File: src/rtl/coffee_pkg.sv
// Shared types for the coffee machine: drink codes, sequencer states and recipe masks.
package coffee_pkg;

  typedef enum logic [2:0] {
    CoffeeEspresso   = 3'b001,
    CoffeeAmericano  = 3'b010,
    CoffeeCappuccino = 3'b011,
    CoffeeMocha      = 3'b100
  } coffee_type_e;

  typedef enum logic [2:0] {
    StIdle,
    StWater,
    StCoffee,
    StMilk,
    StChoco,
    StSugar,
    StDone,
    StErr
  } seq_state_e;

  typedef struct packed {
    logic water;
    logic long_water;
    logic coffee;
    logic milk;
    logic choco;
  } recipe_t;

endpackage

File: src/rtl/coffee_recipe_rom.sv
// Combinational drink-code decoder: maps a coffee_type code to its phase mask.
module coffee_recipe_rom
  import coffee_pkg::*;
(
  input  logic [2:0] coffee_type_i,
  output recipe_t    recipe_o,
  output logic       valid_o
);

  always_comb begin
    recipe_o = '0;
    valid_o  = 1'b1;
    case (coffee_type_i)
      CoffeeEspresso:   recipe_o = '{water: 1'b1, long_water: 1'b0, coffee: 1'b1,
                                     milk: 1'b0, choco: 1'b0};
      CoffeeAmericano:  recipe_o = '{water: 1'b1, long_water: 1'b1, coffee: 1'b1,
                                     milk: 1'b0, choco: 1'b0};
      CoffeeCappuccino: recipe_o = '{water: 1'b1, long_water: 1'b0, coffee: 1'b1,
                                     milk: 1'b1, choco: 1'b0};
      CoffeeMocha:      recipe_o = '{water: 1'b1, long_water: 1'b0, coffee: 1'b1,
                                     milk: 1'b1, choco: 1'b1};
      default:          valid_o  = 1'b0;
    endcase
  end

endmodule

File: src/rtl/coffee_dispense_sequencer.sv
// Brew sequencer: latches a recipe on start and runs the enabled valve phases in fixed order.
module coffee_dispense_sequencer
  import coffee_pkg::*;
#(
  parameter int unsigned CNT_W        = 8,
  parameter int unsigned T_WATER      = 8,
  parameter int unsigned T_WATER_LONG = 16,
  parameter int unsigned T_COFFEE     = 4,
  parameter int unsigned T_MILK       = 6,
  parameter int unsigned T_CHOCO      = 4,
  parameter int unsigned T_SUGAR      = 2
) (
  input  logic       clock,
  input  logic       reset,
  input  logic       start,
  input  logic [2:0] coffee_type,
  input  logic       sugar_req,
  output logic       water,
  output logic       coffee,
  output logic       milk,
  output logic       chocolate,
  output logic       sugar,
  output logic       busy,
  output logic       finished,
  output logic       error
);

  seq_state_e       state_q, state_d;
  logic [CNT_W-1:0] cnt_q, cnt_d;
  recipe_t          recipe_q, recipe_d;
  logic             sugar_q, sugar_d;

  recipe_t          rom_recipe;
  logic             rom_valid;
  logic [CNT_W-1:0] phase_len;

  coffee_recipe_rom u_rom (
    .coffee_type_i (coffee_type),
    .recipe_o      (rom_recipe),
    .valid_o       (rom_valid)
  );

  // First enabled phase strictly after cur; StIdle means "before water".
  function automatic seq_state_e next_phase(seq_state_e cur, recipe_t r, logic s);
    seq_state_e nxt;
    nxt = StDone;
    if (cur != StSugar && s) nxt = StSugar;
    if (cur inside {StIdle, StWater, StCoffee, StMilk} && r.choco) nxt = StChoco;
    if (cur inside {StIdle, StWater, StCoffee} && r.milk) nxt = StMilk;
    if (cur inside {StIdle, StWater} && r.coffee) nxt = StCoffee;
    if (cur == StIdle && r.water) nxt = StWater;
    return nxt;
  endfunction

  always_comb begin
    phase_len = CNT_W'(1);
    case (state_q)
      StWater:  phase_len = recipe_q.long_water ? CNT_W'(T_WATER_LONG) : CNT_W'(T_WATER);
      StCoffee: phase_len = CNT_W'(T_COFFEE);
      StMilk:   phase_len = CNT_W'(T_MILK);
      StChoco:  phase_len = CNT_W'(T_CHOCO);
      StSugar:  phase_len = CNT_W'(T_SUGAR);
      default:  phase_len = CNT_W'(1);
    endcase
  end

  always_comb begin
    state_d  = state_q;
    cnt_d    = cnt_q;
    recipe_d = recipe_q;
    sugar_d  = sugar_q;
    unique case (state_q)
      StIdle: begin
        if (start) begin
          if (rom_valid) begin
            recipe_d = rom_recipe;
            sugar_d  = sugar_req;
            state_d  = next_phase(StIdle, rom_recipe, sugar_req);
            cnt_d    = '0;
          end else begin
            state_d = StErr;
          end
        end
      end
      StWater, StCoffee, StMilk, StChoco, StSugar: begin
        if (cnt_q == phase_len - CNT_W'(1)) begin
          cnt_d   = '0;
          state_d = next_phase(state_q, recipe_q, sugar_q);
        end else begin
          cnt_d = cnt_q + CNT_W'(1);
        end
      end
      StDone, StErr: state_d = StIdle;
      default:       state_d = StIdle;
    endcase
  end

  always_ff @(posedge clock or posedge reset) begin
    if (reset) begin
      state_q  <= StIdle;
      cnt_q    <= '0;
      recipe_q <= '0;
      sugar_q  <= 1'b0;
    end else begin
      state_q  <= state_d;
      cnt_q    <= cnt_d;
      recipe_q <= recipe_d;
      sugar_q  <= sugar_d;
    end
  end

  assign water     = (state_q == StWater);
  assign coffee    = (state_q == StCoffee);
  assign milk      = (state_q == StMilk);
  assign chocolate = (state_q == StChoco);
  assign sugar     = (state_q == StSugar);
  assign busy      = (state_q != StIdle);
  assign finished  = (state_q == StDone);
  assign error     = (state_q == StErr);

endmodule

File: config.mk
export PLATFORM = ihp-sg13g2
export DESIGN_NAME = coffee_dispense_sequencer
export DESIGN_NICKNAME = d
export VERILOG_FILES = /design/src/rtl/coffee_pkg.sv /design/src/rtl/coffee_recipe_rom.sv /design/src/rtl/coffee_dispense_sequencer.sv
export SDC_FILE = /design/constraint.sdc
export NUM_CORES = 1
export LEC_CHECK = 0
export ABC_AREA = 1
export BUFFER_PORTS_ARGS = -buffer_cell sg13g2_buf_1
export CAP_MARGIN = 20
export CORE_AREA = 22 22 85 88
export CTS_CLUSTER_DIAMETER = 40
export DETAILED_ROUTE_END_ITERATION = 10
export DIE_AREA = 0 0 107 110
export PLACE_DENSITY = 0.71
export RECOVER_POWER = 50
export SLEW_MARGIN = 30
export SYNTH_ARGS = -nofsm -noshare
export SYNTH_HDL_FRONTEND = slang
export SYNTH_SLANG_ARGS = --single-unit
File: constraint.sdc
create_clock -name clock -period 1.06 [get_ports clock]
set_input_delay 0.053 -clock clock [delete_from_list [all_inputs] [get_ports clock]]
set_output_delay 0.053 -clock clock [all_outputs]
set_load 0.05 [all_outputs]
==> flow_summary_export.csv, run 1 <==
group,metric,value,unit
logic_synthesis,yosysTopAreaCell,"dfrbpq_1",
setup_path,path_delay_family,"simple AND/OR/NAND/NOR gates",
clocking,clkTransAtPathRegs,0.05,ns
sta,max_freq,934,MHz
final_layout,final_common_cell,"buf_1",
global_routing,metal3_usage,0.0720,
logic_synthesis,ys_top_cells_by_area,"dfrbpq_1 44%, nand2_1 15%, nor2_1 6.9%",
clocking,cts_hold_buf,0,
final_layout,final_cell_mix,"43 x buf_1, 30 x nand2_1, 13 x inv_1, 12 x nand3_1",
floorplan,die_width,107,um
global_routing,antenna_found_initial,0,
floorplan,die_h,110,um
setup_path,path_max_fanout,7,
floorplan,initial_utilization,0.444,
setup_path,crit_buf_inv,0,
pwr,p_leak,117,nW
global_routing,metal4_usage,0,
logic_synthesis,synth_top_cell_area_share,0.437,
routing,post_drt_wl_per_cell,19.6,um
final_layout,antenna_cells,0,
pwr,p_per_area,1440,mW/mm^2
logic_synthesis,syn_area_per_cell,12.9,um^2
setup_path,criticalPathCategory,"flip-flop to flip-flop",
clocking,cts_buffer_depth,2,
setup_path,critPathCaptureType,"flip-flop",
routing,routed_wl,3800,um
sta,fin_crit_sh,1.01,
setup_path,startpoint_type,"flip-flop",
logic_synthesis,syn-num-nets,146,
final_layout,layout-drive-gt1-share,0.216,
routing,vias,1052,
logic_synthesis,yosysUniqueCellTypes,19,
global_routing,grt_pass1_wl,5900,um
sta,hold_violations,0,
setup_path,worstPathRequired,1.14,ns
global_routing,grt_overflow,0,
sta,setup_slack,-0.0106,ns
job,maxCapViolCount,0,
clocking,insertion_delay,0.19,ns
sta,slew_headroom,0.898,
logic_synthesis,yosysSeqAreaShare,0.437,
floorplan,ios,15,
floorplan,tap_cells,0,
run_status,status,"finished, violations left",
global_routing,busiest_layer,"Metal2",
sta,tns,-0.0177,ns
logic_synthesis,syn-cell-area,0.00179,mm^2
hold_path,min_path_type,"input port to flip-flop",
clocking,cts_tree,"done",
run_status,failed_checks,"negative setup slack",
sta,tightest_slew,0.255,ns
sta,hold-worst-slack,0.0532,ns
final_layout,layout.nets,200,
routing,ant_nets,0,
clocking,cts_sinks,16,
setup_path,crit_slowest_cell,"dfrbpq_2",
routing,viasPerCell,5.42,
setup_path,arrival,1.15,ns
place,dp_hpwl,2780,um
sta,finalClockSkew,0.00327,ns
global_routing,grtUsagemetal2,0.120,
clocking,htreeDepth,2,
clocking,cts_root_buf,"buf_2",
setup_path,crit_chain,"xnor2_1 > a21oi_2 > nor2_2 > nand3_1 > nand2_2 > nand2_2 > nand2_1 > nand2_1",
logic_synthesis,ys_ff_latch,16,
sta,period_minus_slack,1.07,ns
floorplan,fp.coreArea,0.00404,mm^2
place,place.gp.congestion,0.494,
pwr,vdd_drop_max,15300,uV
place,io_buffers,14,
floorplan,dieArea,0.0118,mm^2
routing,drtIter0Drc,56,
sta,slew_violations,0,
clocking,cts_buffers,5,
sta,rsz0062_at_grt,"yes",
final_layout,syn_to_final_growth,28.2,%
global_routing,grt_usage,0.0466,
sta,finalSetupViolations,3,
routing,drc,0,
routing,drtPass1Iterations,4,
global_routing,grt_max_degree,9,
sta,drv_fanout,0,
floorplan,rows,17,
logic_synthesis,yosysWarnings,1,
logic_synthesis,syn-instance-count,139,
global_routing,grt_pass1_vias,1017,
setup_path,slowest_delay,0.23,ns
==> synth_stat cells <==
master    instances
inv_4             2
nor2b_2           1
inv_2             3
dfrbpq_1         16
mux2_1            1
nor2b_1           1
nand3_1          12
a21oi_1          11
nand4_1           2
nand2b_1          4
nand2b_2          1
inv_1            13
nand2_2           2
o21ai_1          11
nand2_1          37
and2_1            1
nor2_1           17
nor3_1            1
xnor2_1           3
==> worst register-to-register path, delay by kind of cell, from the launching register on <==
family                    cells  stage delay, ns
and+or+nand+nor               6            0.45
DFF                           1            0.23
AOI/OAI and AO/OA             1            0.11
xor gates and xnor gates      1            0.18
==> routing by layer <==
layer   vias up  routed length (um)
Metal2      457                2090
Metal4        0                 150
Metal5        -                   0
Metal3       29                1560
Metal1      566                   -
==> area by class of cell <==
class,instances,area [um^2]
timing repair buffer,47,359
inverter,18,122
sequential,16,793
multi-input combinational,105,960
fill,249,1740
clock buffer,8,67.1
==> registers in the layout, summed over array words and instances, names as in the netlist <==
| name | flops |
|---|---|
| sugar_q | 1 |
| recipe_q | 4 |
| cnt_q | 8 |
| state_q | 3 |
==> final timing paths <==
| path | startpoint | slack (ns) | cells past startpoint | to |
|---|---|---|---|---|
| hold / removal | sugar_req | 0.05 | 2 | sugar_q |
| max in group asynchronous | reset | 0.66 | 3 | state_q[0] |
| setup / recovery | state_q[1] | -0.01 | 8 | state_q[1] |
| setup reg to reg | state_q[1] | -0.01 | 8 | state_q[1] |
| min in group asynchronous | reset | 0.08 | 2 | cnt_q[5] |
| hold reg to reg | recipe_q[4] | 0.30 | 2 | recipe_q[4] |
==> kinds of logic after synthesis <==
group,share of synthesized area
and+or+nand+nor,0.354
AOI/OAI and AO/OA,0.111
DFF,0.437
xor gates and xnor gates,0.0243
buffers and inverters,0.0637
muxes,0.0101
==> repair_timing <==
item	CTS	global route
setup buffers	3	10
pin swaps	1	10
cloned	0	0
gates resized for setup	2	17
setup endpoints to repair	5	19
==> power by group <==
| group | internal (mW) | switching [mW] | total [mW] |
|---|---|---|---|
| sequential | 1.12 | 0.119 | 1.24 |
| combinational | 0.685 | 1.11 | 1.79 |
| clock | 0.125 | 0.147 | 0.272 |
| total | 1.93 | 1.38 | 3.30 |
==> metrics by stage <==
stage / cells / total power [mW] / utilization / instance area (um^2) / setup WS (ns)
CTS: 185 / 3.10 / 0.539 / 2180 / -0.00426
floorplan: 139 / 2.34 / - / 1830 / -0.303
global route: 194 / 3.55 / 0.569 / 2300 / -0.118
global placement: 174 / 2.74 / 0.516 / 2080 / 0.000131
detailed placement: 174 / 2.77 / 0.516 / 2080 / -0.0156
finish: 194 / 3.30 / 0.569 / 2300 / -0.0106
No activity file was read; power rests on OpenSTA's default activity.
==> inputs of run 2 (changes only) <==
--- a/config.mk
+++ b/config.mk
@@ -12,9 +12,10 @@
 export CTS_CLUSTER_DIAMETER = 40
 export DETAILED_ROUTE_END_ITERATION = 10
 export DIE_AREA = 0 0 107 110
-export PLACE_DENSITY = 0.71
+export PLACE_DENSITY = 0.75
 export RECOVER_POWER = 50
 export SLEW_MARGIN = 30
 export SYNTH_ARGS = -nofsm -noshare
 export SYNTH_HDL_FRONTEND = slang
+export SYNTH_HIERARCHICAL = 1
 export SYNTH_SLANG_ARGS = --single-unit
==> flow_summary_export.csv, run 2 <==
group,metric,value,unit
floorplan,rows,17,
logic_synthesis,yosysWarnings,4,
sta,hold_violations,0,
routing,vias,1052,
final_layout,largest_reg_flops,8,
logic_synthesis,synthMostInstantiatedCell,"nand2_1",
logic_synthesis,synth_ff_type,"dfrbpq_1",
sta,finalClockSkew,0.00777,ns
routing,drtPass1Iterations,4,
sta,slew_headroom,0.909,
logic_synthesis,synth_comb_area_leader,"simple AND/OR/NAND/NOR gates",
setup_path,crit_slowest_cell,"dfrbpq_2",
final_layout,syn_to_final_growth,23.5,%
pwr,finalPower,3.09,mW
logic_synthesis,syn-num-nets,159,
job,maxCapViolCount,0,
routing,routed_wl,3600,um
global_routing,grt_usage,0.0438,
logic_synthesis,ys_ff_latch,16,
setup_path,startpoint_type,"flip-flop",
place,io_buffers,14,
sta,tns,-0.103,ns
logic_synthesis,synth-compound-area-share,0.0970,
setup_path,crit_chain,"buf_1 > nor3_2 > nor2_2 > nor2_2 > nor2_2 > nand3_1 > nand2_2 > nand2_2 > nand2_1 > nand2_1",
place,dp_cells,181,
routing,wl_metal2,2050,um
clocking,cts_buffers,5,
clocking,cts_tree,"done",
hold_path,min_path_type,"input port to flip-flop",
floorplan,die_h,110,um
floorplan,ios,15,
sta,slew_violations,0,
final_layout,postLayoutCoreUtil,0.601,
floorplan,dieArea,0.0118,mm^2
setup_path,worstPathRequired,1.14,ns
logic_synthesis,syn-instance-count,152,
global_routing,antenna_found_initial,0,
routing,metal4_wirelength,123,um
sta,hold-worst-slack,0.0866,ns
routing,drtIter0Drc,97,
setup_path,critPathCaptureType,"flip-flop",
place,dp_hpwl,2810,um
final_layout,layout.nets,209,
final_layout,top_regs,"cnt_q x8, recipe_q x4, state_q x3",
setup_path,cp_common_cell,"nor2_2",
clocking,clkTransAtPathRegs,0.06,ns
global_routing,grt_overflow,0,
clocking,cts_sinks,16,
logic_synthesis,ys_top_cells_by_area,"dfrbpq_1 40%, nand2_1 12%, inv_1 5.8%",
sta,drv_fanout,0,
logic_synthesis,syn-cell-area,0.00196,mm^2
final_layout,layout-drive-gt1-share,0.241,
routing,post_drt_wl_per_cell,17.7,um
final_layout,final_cell_mix,"43 x buf_1, 31 x nand2_1, 14 x inv_1, 12 x nor2_1",
logic_synthesis,synth_top_cell_area_share,0.399,
clocking,htreeDepth,2,
logic_synthesis,muxShareOfSynthArea,0.0369,
final_layout,final_common_cell,"buf_1",
logic_synthesis,yosysSeqAreaShare,0.399,
final_layout,fill_cells,228,
logic_synthesis,synthTopCellsByCount,"32 x nand2_1, 21 x inv_1, 16 x dfrbpq_1",
sta,period_minus_slack,1.09,ns
final_layout,post_layout_nonfiller_instances,203,
setup_path,path_delay_family,"simple AND/OR/NAND/NOR gates",
final_layout,antenna_cells,0,
pwr,p_per_area,1270,mW/mm^2
global_routing,grt_pass1_wl,5660,um
logic_synthesis,yosysUniqueCellTypes,24,
final_layout,top_register,"cnt_q",
global_routing,grt_max_degree,9,
logic_synthesis,syn_area_per_cell,12.9,um^2
setup_path,slowest_delay,0.25,ns
floorplan,initial_utilization,0.486,
setup_path,path_max_fanout,8,
pwr,vdd_drop_max,19400,uV
routing,metal3WireLength,1420,um
clocking,cts_buffer_depth,2,
clocking,insertion_delay,0.19,ns
setup_path,criticalPathCategory,"flip-flop to flip-flop",
run_status,failed_checks,"negative setup slack",
routing,drc,0,
run_status,status,"finished, violations left",
place,place.gp.congestion,0.497,
sta,max_freq,922,MHz
logic_synthesis,synth_xor_xnor_area_share,0.0369,
logic_synthesis,yosysTopAreaCell,"dfrbpq_1",
sta,tightest_slew,0.228,ns
sta,setup_slack,-0.0250,ns
routing,viasPerCell,5.18,
sta,rsz0062_at_grt,"yes",
pwr,p_leak,112,nW
routing,ant_nets,0,
floorplan,fp.coreArea,0.00404,mm^2
sta,finalSetupViolations,6,
setup_path,arrival,1.16,ns
floorplan,die_width,107,um
global_routing,grt_pass1_vias,1016,
floorplan,tap_cells,0,
logic_synthesis,synth_simple_gate_area_share,0.344,
clocking,cts_root_buf,"buf_2",
sta,fin_crit_sh,1.02,
setup_path,crit_buf_inv,1,
## run 2: cell types whose count changed after synthesis, sizes merged, moves of 3 or more
cell | previous run | this run
nor2 | 17 | 23
buf | 0 | 3
nand2b | 5 | 2
o21ai | 11 | 7
mux2 | 1 | 4
inv | 18 | 24
## run 2: cells by family after synthesis
| kind of cell | count (synthesis) |
|---|---|
| xor gates and xnor gates | 5 |
| AOI/OAI and AO/OA | 20 |
| muxes | 4 |
| DFF | 16 |
| buffers and inverters | 27 |
| and+or+nand+nor | 80 |
## run 2: worst register-to-register path: cells and delay by family, from the launching register on
family        cells  stage delay (ns)
flops             1             0.25
buf+inv           1             0.10
simple gates      9             0.63
## run 2: metrics by stage
step / area [um^2] / worst slack (ns)
2_1_floorplan: 1970 / -0.0902
3_3_place_gp: 2190 / 0.0181
3_5_place_dp: 2190 / -0.0288
4_1_cts: 2300 / 0.00516
5_1_grt: 2430 / -0.134
6_report: 2430 / -0.0250
## run 2: timing repair
action / in CTS / in global routing
resized for setup: 2 / 17
setup buffers: 5 / 9
endpoints found under the setup margin: 4 / 17
pin swaps: 2 / 6
hold buffers: 0 / 0
## run 2: where the power goes
| group | total [mW] | internal (mW) | switching [mW] |
|---|---|---|---|
| Combinational | 1.55 | 0.619 | 0.929 |
| Clock | 0.269 | 0.125 | 0.144 |
| Sequential | 1.28 | 1.15 | 0.124 |
## run 2: final timing paths
kind,depth (start not counted),startpoint,endpoint,slack (ns)
max,10,state_q[2],state_q[1],-0.03
min,2,sugar_req,sugar_q,0.09
max reg2reg,10,state_q[2],state_q[1],-0.03
min reg2reg,2,recipe_q[0],recipe_q[0],0.31
max in group asynchronous,3,reset,cnt_q[0],0.72
min in group asynchronous,3,reset,recipe_q[3],0.31
## run 2: final cells by class
cell class	instances	area [um^2]	share of cell area
Clock buffer	8	67.1	0.0277
Multi-Input combinational cell	109	1030	0.425
Timing Repair Buffer	46	374	0.154
Sequential cell	16	795	0.327
Inverter	24	160	0.0658
## run 2: per-layer routing
layer	vias to the layer above	GRT usage	share of wire
Metal1	589	-	-
Metal2	438	0.117	0.57
Metal3	25	0.0627	0.39
Metal4	0	0.00163	0.034
Metal5	-	0	0
